==> src/rtl/draw_rect_if.sv <==
// VGA timing/pixel bundle shared by the draw stages.
// Field widths match the background drawer: 11-bit counters, RGB444.
interface vga_if;
    logic [10:0] vcount;
    logic [10:0] hcount;
    logic        vsync;
    logic        vblnk;
    logic        hsync;
    logic        hblnk;
    logic [11:0] rgb;

    modport in  (input  vcount, hcount, vsync, vblnk, hsync, hblnk, rgb);
    modport out (output vcount, hcount, vsync, vblnk, hsync, hblnk, rgb);
endinterface

==> src/rtl/draw_rect.sv <==
// Paints a solid WIDTH x HEIGHT rectangle over the incoming VGA stream with a fixed 2-cycle latency.
// Optional blinking is enabled by defining DRAW_RECT_BLINK_EN.
module draw_rect #(
    parameter int unsigned WIDTH        = 48,
    parameter int unsigned HEIGHT       = 64,
    parameter logic [11:0] COLOR        = 12'hf_0_f,
    parameter int unsigned BLINK_FRAMES = 30
) (
    input  logic        clk,
    input  logic        rst,
    input  logic [11:0] xpos,
    input  logic [11:0] ypos,
    vga_if.in           vga_in,
    vga_if.out          vga_out
);

    logic [11:0] x_lat;
    logic [11:0] y_lat;
    logic        vblnk_q;
    logic        frame_start;
    logic        visible;

    assign frame_start = !vblnk_q && vga_in.vblnk;

    // Position is captured once per frame on the vblank rising edge.
    always_ff @(posedge clk or negedge rst) begin
        if (!rst) begin
            x_lat   <= '0;
            y_lat   <= '0;
            vblnk_q <= 1'b0;
        end else begin
            vblnk_q <= vga_in.vblnk;
            if (frame_start) begin
                x_lat <= xpos;
                y_lat <= ypos;
            end
        end
    end

`ifdef DRAW_RECT_BLINK_EN
    localparam int unsigned CNT_W = $clog2(BLINK_FRAMES + 1);

    logic [CNT_W-1:0] blink_cnt;

    always_ff @(posedge clk or negedge rst) begin
        if (!rst) begin
            blink_cnt <= '0;
            visible   <= 1'b1;
        end else if (frame_start) begin
            if (blink_cnt == CNT_W'(BLINK_FRAMES - 1)) begin
                blink_cnt <= '0;
                visible   <= ~visible;
            end else begin
                blink_cnt <= blink_cnt + 1'b1;
            end
        end
    end
`else
    assign visible = 1'b1;
`endif

    // 13-bit compare so x_lat+WIDTH never wraps back onto the left edge.
    logic [12:0] h_ext;
    logic [12:0] v_ext;
    logic [12:0] x_beg;
    logic [12:0] y_beg;
    logic [12:0] x_end;
    logic [12:0] y_end;
    logic        in_rect;

    always_comb begin
        h_ext   = {2'b00, vga_in.hcount};
        v_ext   = {2'b00, vga_in.vcount};
        x_beg   = {1'b0, x_lat};
        y_beg   = {1'b0, y_lat};
        x_end   = x_beg + 13'(WIDTH);
        y_end   = y_beg + 13'(HEIGHT);
        in_rect = (h_ext >= x_beg) && (h_ext < x_end) &&
                  (v_ext >= y_beg) && (v_ext < y_end);
    end

    logic [10:0] vcount_d1;
    logic [10:0] hcount_d1;
    logic        vsync_d1;
    logic        vblnk_d1;
    logic        hsync_d1;
    logic        hblnk_d1;
    logic [11:0] rgb_d1;
    logic        in_rect_d1;

    always_ff @(posedge clk or negedge rst) begin
        if (!rst) begin
            vcount_d1  <= '0;
            hcount_d1  <= '0;
            vsync_d1   <= 1'b0;
            vblnk_d1   <= 1'b0;
            hsync_d1   <= 1'b0;
            hblnk_d1   <= 1'b0;
            rgb_d1     <= '0;
            in_rect_d1 <= 1'b0;
        end else begin
            vcount_d1  <= vga_in.vcount;
            hcount_d1  <= vga_in.hcount;
            vsync_d1   <= vga_in.vsync;
            vblnk_d1   <= vga_in.vblnk;
            hsync_d1   <= vga_in.hsync;
            hblnk_d1   <= vga_in.hblnk;
            rgb_d1     <= vga_in.rgb;
            in_rect_d1 <= in_rect;
        end
    end

    logic [10:0] vcount_d2;
    logic [10:0] hcount_d2;
    logic        vsync_d2;
    logic        vblnk_d2;
    logic        hsync_d2;
    logic        hblnk_d2;
    logic [11:0] rgb_d2;
    logic        paint;

    assign paint = in_rect_d1 && !hblnk_d1 && !vblnk_d1 && visible;

    always_ff @(posedge clk or negedge rst) begin
        if (!rst) begin
            vcount_d2 <= '0;
            hcount_d2 <= '0;
            vsync_d2  <= 1'b0;
            vblnk_d2  <= 1'b0;
            hsync_d2  <= 1'b0;
            hblnk_d2  <= 1'b0;
            rgb_d2    <= '0;
        end else begin
            vcount_d2 <= vcount_d1;
            hcount_d2 <= hcount_d1;
            vsync_d2  <= vsync_d1;
            vblnk_d2  <= vblnk_d1;
            hsync_d2  <= hsync_d1;
            hblnk_d2  <= hblnk_d1;
            rgb_d2    <= paint ? COLOR : rgb_d1;
        end
    end

    assign vga_out.vcount = vcount_d2;
    assign vga_out.hcount = hcount_d2;
    assign vga_out.vsync  = vsync_d2;
    assign vga_out.vblnk  = vblnk_d2;
    assign vga_out.hsync  = hsync_d2;
    assign vga_out.hblnk  = hblnk_d2;
    assign vga_out.rgb    = rgb_d2;

endmodule
==> src/flat_wrapper.sv <==
// flat-port wrapper written by rule: the top's interface ports become plain ports
module draw_rect_flat 
#(
    parameter int unsigned WIDTH        = 48,
    parameter int unsigned HEIGHT       = 64,
    parameter logic [11:0] COLOR        = 12'hf_0_f,
    parameter int unsigned BLINK_FRAMES = 30
)
  (clk, rst, xpos, ypos, vga_in_vcount, vga_in_hcount, vga_in_vsync, vga_in_vblnk, vga_in_hsync, vga_in_hblnk, vga_in_rgb, vga_out_vcount, vga_out_hcount, vga_out_vsync, vga_out_vblnk, vga_out_hsync, vga_out_hblnk, vga_out_rgb);
  vga_if vga_in_i ();
  vga_if vga_out_i ();
  input  logic clk;
  input  logic rst;
  input  logic [11:0] xpos;
  input  logic [11:0] ypos;
  input wire logic [$bits(vga_in_i.vcount)-1:0] vga_in_vcount;
  input wire logic [$bits(vga_in_i.hcount)-1:0] vga_in_hcount;
  input wire logic [$bits(vga_in_i.vsync)-1:0] vga_in_vsync;
  input wire logic [$bits(vga_in_i.vblnk)-1:0] vga_in_vblnk;
  input wire logic [$bits(vga_in_i.hsync)-1:0] vga_in_hsync;
  input wire logic [$bits(vga_in_i.hblnk)-1:0] vga_in_hblnk;
  input wire logic [$bits(vga_in_i.rgb)-1:0] vga_in_rgb;
  output wire logic [$bits(vga_out_i.vcount)-1:0] vga_out_vcount;
  output wire logic [$bits(vga_out_i.hcount)-1:0] vga_out_hcount;
  output wire logic [$bits(vga_out_i.vsync)-1:0] vga_out_vsync;
  output wire logic [$bits(vga_out_i.vblnk)-1:0] vga_out_vblnk;
  output wire logic [$bits(vga_out_i.hsync)-1:0] vga_out_hsync;
  output wire logic [$bits(vga_out_i.hblnk)-1:0] vga_out_hblnk;
  output wire logic [$bits(vga_out_i.rgb)-1:0] vga_out_rgb;
  assign vga_in_i.vcount = vga_in_vcount;
  assign vga_in_i.hcount = vga_in_hcount;
  assign vga_in_i.vsync = vga_in_vsync;
  assign vga_in_i.vblnk = vga_in_vblnk;
  assign vga_in_i.hsync = vga_in_hsync;
  assign vga_in_i.hblnk = vga_in_hblnk;
  assign vga_in_i.rgb = vga_in_rgb;
  assign vga_out_vcount = vga_out_i.vcount;
  assign vga_out_hcount = vga_out_i.hcount;
  assign vga_out_vsync = vga_out_i.vsync;
  assign vga_out_vblnk = vga_out_i.vblnk;
  assign vga_out_hsync = vga_out_i.hsync;
  assign vga_out_hblnk = vga_out_i.hblnk;
  assign vga_out_rgb = vga_out_i.rgb;
  draw_rect #(.WIDTH(WIDTH), .HEIGHT(HEIGHT), .COLOR(COLOR), .BLINK_FRAMES(BLINK_FRAMES)) u_core (.clk(clk), .rst(rst), .xpos(xpos), .ypos(ypos), .vga_in(vga_in_i), .vga_out(vga_out_i));
endmodule
==> config.mk <==
export PLATFORM = asap7
export DESIGN_NAME = draw_rect_flat
export DESIGN_NICKNAME = d
export VERILOG_FILES = /design/src/rtl/draw_rect_if.sv /design/src/rtl/draw_rect.sv /design/src/flat_wrapper.sv
export SDC_FILE = /design/constraint.sdc
export NUM_CORES = 1
export LEC_CHECK = 0
export BUFFER_PORTS_ARGS = -buffer_cell BUFx2_ASAP7_75t_R
export CAP_MARGIN = 20
export CORE_MARGIN = 1
export CORE_UTILIZATION = 30
export CORNER = TC
export DETAILED_ROUTE_END_ITERATION = 8
export HOLD_SLACK_MARGIN = 10.0
export SETUP_SLACK_MARGIN = 10.0
export SYNTH_ARGS = -nofsm -noshare
export SYNTH_HDL_FRONTEND = slang
export SYNTH_SLANG_ARGS = --single-unit
==> constraint.sdc <==
# times in ps, capacitances in fF
create_clock -name clk -period 605 [get_ports clk]
set_input_delay 90.75 -clock clk [delete_from_list [all_inputs] [get_ports clk]]
set_output_delay 90.75 -clock clk [all_outputs]
set_load 1 [all_outputs]
# [After elaboration in Yosys (flattened, before gate mapping)]
# Cells that the tools add are included.
[word_totals] register_bits=101 in_bits=64 output_inout_bits=38 wordCells=32
[classes] add_sub_neg=2 n_lt_le_gt_ge=4 mux=1 n_reduce_logical=8
[op_table] operator="$lt 11x13->1" count=2
[op_table] operator="$ge 11x12->1" count=2
[op_table] operator="$add 12x6->13 const B" count=1
[op_table] operator="$add 12x7->13 const B" count=1
[op_table] operator="$mux 12" count=1
[op_table] operator="$logic_and 1x1->1" count=6
[op_table] operator="$logic_not 1->1" count=2

# [Longest topological paths before layout]
[logic_depth] depth_word=5 ltp_mapped=8 mapped_depth_nobuf=7

# [Worst setup path after synthesis]
# No wires, ideal clock.
[synth_timing] kind="register to register" startpoint="reg u_core.x_lat[6]" endpoint="reg u_core.in_rect_d1" setup_time_ps=22.1 arrival_time_ps=291.4 required_ps=582.9 path_slack_ps=291.5 path_stages_with_launch=9 n_path_buf=1 synth_period_minus_slack_ps=313.5 cell_sequence="DFFASRHQNx1 > BUFx6f > AO21x2 > OR3x2 > XNOR2x1 > OA211x2 > OA211x2 > OAI21x1 > AND5x2"
[synth_between] elab_chain_len=5 word_cells_on_any_way=6
[synth_rtl] item="start, declared" line_no="draw_rect.sv:17" rtl="logic [11:0] x_lat;"
[synth_rtl] item="start signal, assigned" line_no="draw_rect.sv:34" rtl="x_lat <= xpos;"
[synth_rtl] item="$add 12x6->13" line_no="draw_rect.sv:76" rtl="x_end = x_beg + 13'(WIDTH);"
[synth_rtl] item="$lt 11x13->1" line_no="draw_rect.sv:78" rtl="in_rect = (h_ext >= x_beg) && (h_ext < x_end) &&"
[synth_rtl] item="$logic_and 1x1->1 * (2 in series)" line_no="draw_rect.sv:78"
[synth_rtl] item="$logic_and 1x1->1 *" line_no="draw_rect.sv:79" rtl="(v_ext >= y_beg) && (v_ext < y_end);"
[synth_rtl] item="via u_core.in_rect" line_no="draw_rect.sv:69" rtl="logic in_rect;"
[synth_rtl] item="end signal, assigned" line_no="draw_rect.sv:109" rtl="in_rect_d1 <= in_rect;"
[synth_rtl] item="end, declared" line_no="draw_rect.sv:89" rtl="logic in_rect_d1;"
# The timed path passes the listed nets; every way through them passes the cells marked *.
# A chain may end at the register's enable or synchronous reset.

# [Final worst setup path]
[layout_timing] startpoint="reg u_core.x_lat[5]" endpoint="reg u_core.in_rect_d1"
# Same word-level chain as after synthesis.

==> results.tsv <==
metric	value	unit
outcome	finished, final reports clean	
drive_gt1_frac	0.310	
cts_root_buffer	BUFx4	
peakVddDrop	1.25	mV
relSlewSlack	0.288	
antenna_cells	0	
cts_tree	built	
initialDrtViolationCount	68	
yosys_register_bits	101	
finalPower	0.000378	W
syn_inst	372	
postCtsHoldBufs	0	
ys_seq_area_frac	0.620	
power-per-cell-area	4890	nW/um2
ys.flop_type	DFFASRHQNx1	
synth_area_leaders	DFFASRHQNx1 (62%), AO21x1 (6.1%), INVx1 (5.2%)	
grt_pass1_wl	1810	um
pin_count	102	
cts_buffers	9	
io_buffers	101	
hp-class	in2reg	
fin_tns_setup	0	ps
cp_data_arrival_time	392	ps
skew	4.89	ps
grt_use_m3	0.105	
maxCapViolCount	0	
synthMostInstantiatedCell	DFFASRHQNx1	
startpoint_type	flip-flop	
fmaxAchievable	2.92	GHz
endpoint_kind	flip-flop	
tightest_slew	228	ps
clk_path_buf_depth	2	
cts_htree_levels	3	
ys_async_sr_fraction	1.00	
rsz0062_at_grt	no	
grt-busiest-layer	M2	
use_m4	0.0306	
grtUsageTotal	0.0539	
hold_viol_final	0	
place_congestion	0.531	
synth.avg_cell_area	0.166	um2
dieArea	267	um2
vias_per_cell	5.55	
hpwlAfterDp	886	um
nNetsFinal	634	
synth_warnings	1	
syn_area	61.7	um2
slew_violations	0	
worstPathRequired	654	ps
grt_overflow_total	0	
synth_common_cells	DFFASRHQNx1 (101), INVx1 (73), AO21x1 (43)	
clock_latency	67	ps
wl_per_cell	1.66	um
row_count	52	
syn_to_final_growth	25.2	%
core_area	201	um2
route.final.wire_length	1130	um
finalSetupViolCount	0	
vias	3767	
cts_resized	0	
final_antenna_net_count	0	
grt_pass1_vias	3704	
fin_crit_sh	0.567	
period_needed	343	ps
cts_setup_buffers	0	
synth_top_cell_by_area	DFFASRHQNx1	
leakage	43.5	nW
initial_core_util	0.307	
die_h	16.3	um
synth.distinct_cells	31	
drc	0	
path_clk_slew	30	ps
grt_use_m2	0.110	
critical_path.max_fanout	10	
cts_sinks	101	
num-fill-cells	1000	
die_w	16.3	um
grt_max_degree	68	
synth_top_area_frac	0.620	
critPathKind	reg2reg	
first_pass_iters	3	
==> cell families (layout without fill, tap and decap cells) <==
group,Yosys count,in the layout,share of synthesized area
adders and majority gates,6,6,0.0128
DFF,101,101,0.620
buffers and inverters,88,191,0.0732
other,1,101,0.000709
and+or+nand+nor,82,82,0.121
xor gates and xnor gates,18,18,0.0470
AOI/OAI and AO/OA,76,76,0.125
==> worst paths after layout <==
kind                                     start                       end  slack, ps  cells after the start
setup / recovery               u_core.x_lat[5]         u_core.in_rect_d1        262                      7
max in group asynchronous                  rst          u_core.rgb_d1[3]        391                      2
hold reg to reg            u_core.hcount_d1[2]  u_core.vga_out.hcount[2]         42                      1
setup reg to reg               u_core.x_lat[5]         u_core.in_rect_d1        262                      7
min in group asynchronous                  rst     u_core.vga_out.rgb[6]         46                      1
hold / removal                   vga_in_rgb[6]          u_core.rgb_d1[6]         21                      1
==> report_power, final <==
group | switching [W] | leakage (nW) | total [W] | internal [W]
combinational | 0.0000373 | 23.3 | 0.0000822 | 0.0000449
sequential | 0.0000134 | 18.0 | 0.000184 | 0.000170
clock | 0.0000687 | 2.19 | 0.000112 | 0.0000433
total | 0.000119 | 43.5 | 0.000378 | 0.000259
==> flip-flops by register name (all words and copies together) (netlist names), 11 cells and up <==
name / cells
u_core.rgb_d1: 12
u_core.vga_out.rgb: 12
u_core.x_lat: 12
u_core.y_lat: 12
u_core.hcount_d1: 11
u_core.vcount_d1: 11
u_core.vga_out.hcount: 11
u_core.vga_out.vcount: 11
==> layout make-up <==
class                           count  area (um2)  share of cell area
Clock buffer                       11        1.27              0.0164
Clock inverter                      5       0.729             0.00943
Inverter                           73        3.19              0.0413
Multi-Input combinational cell    182        18.9               0.244
Sequential cell                   101        38.3               0.495
Tap cell                          104        3.03              0.0392
Tie cell                          101        4.42              0.0572
Timing Repair Buffer              102        7.46              0.0966
==> critical path, stage by stage, from the launching register on <==
cell	delay, ps
DFFASRHQNx1	93
AO21x2	45
OR3x2	46
XNOR2x1	24
OA211x2	35
OA211x2	40
OAI21x1	10
AND5x2	33
==> layout by cell type (no fill, tap or decap), types with 4 or more instances in the layout <==
master         n
AND2x2         8
AND3x1        17
AO21x1        43
BUFx2        100
BUFx4          9
DFFASRHQNx1  101
INVx1         73
MAJx2          6
NAND2x1       15
NOR2x1        24
OA211x2       10
OA21x2         9
OR2x2          5
OR3x1          7
TIEHIx1      101
XNOR2x2        4
XOR2x2        13
==> metrics by stage <==
step,instance area (um2),hold slack (ps),utilization,std cells,worst slack [ps]
floorplan,66.1,46.6,-,472,291
global placement,75.3,46.7,0.375,663,272
detailed placement,75.3,46.9,0.375,663,266
CTS,77.3,16.7,0.385,679,264
global route,77.3,12.8,0.385,679,258
finish,77.3,20.8,0.385,679,262
==> per-layer routing <==
layer	up-vias	wire length [um]
M7	-	0
M3	216	531
M2	2037	406
M1	1471	-
M6	0	0
M4	43	133
M5	0	56
Power figures use the tool's default switching activity.
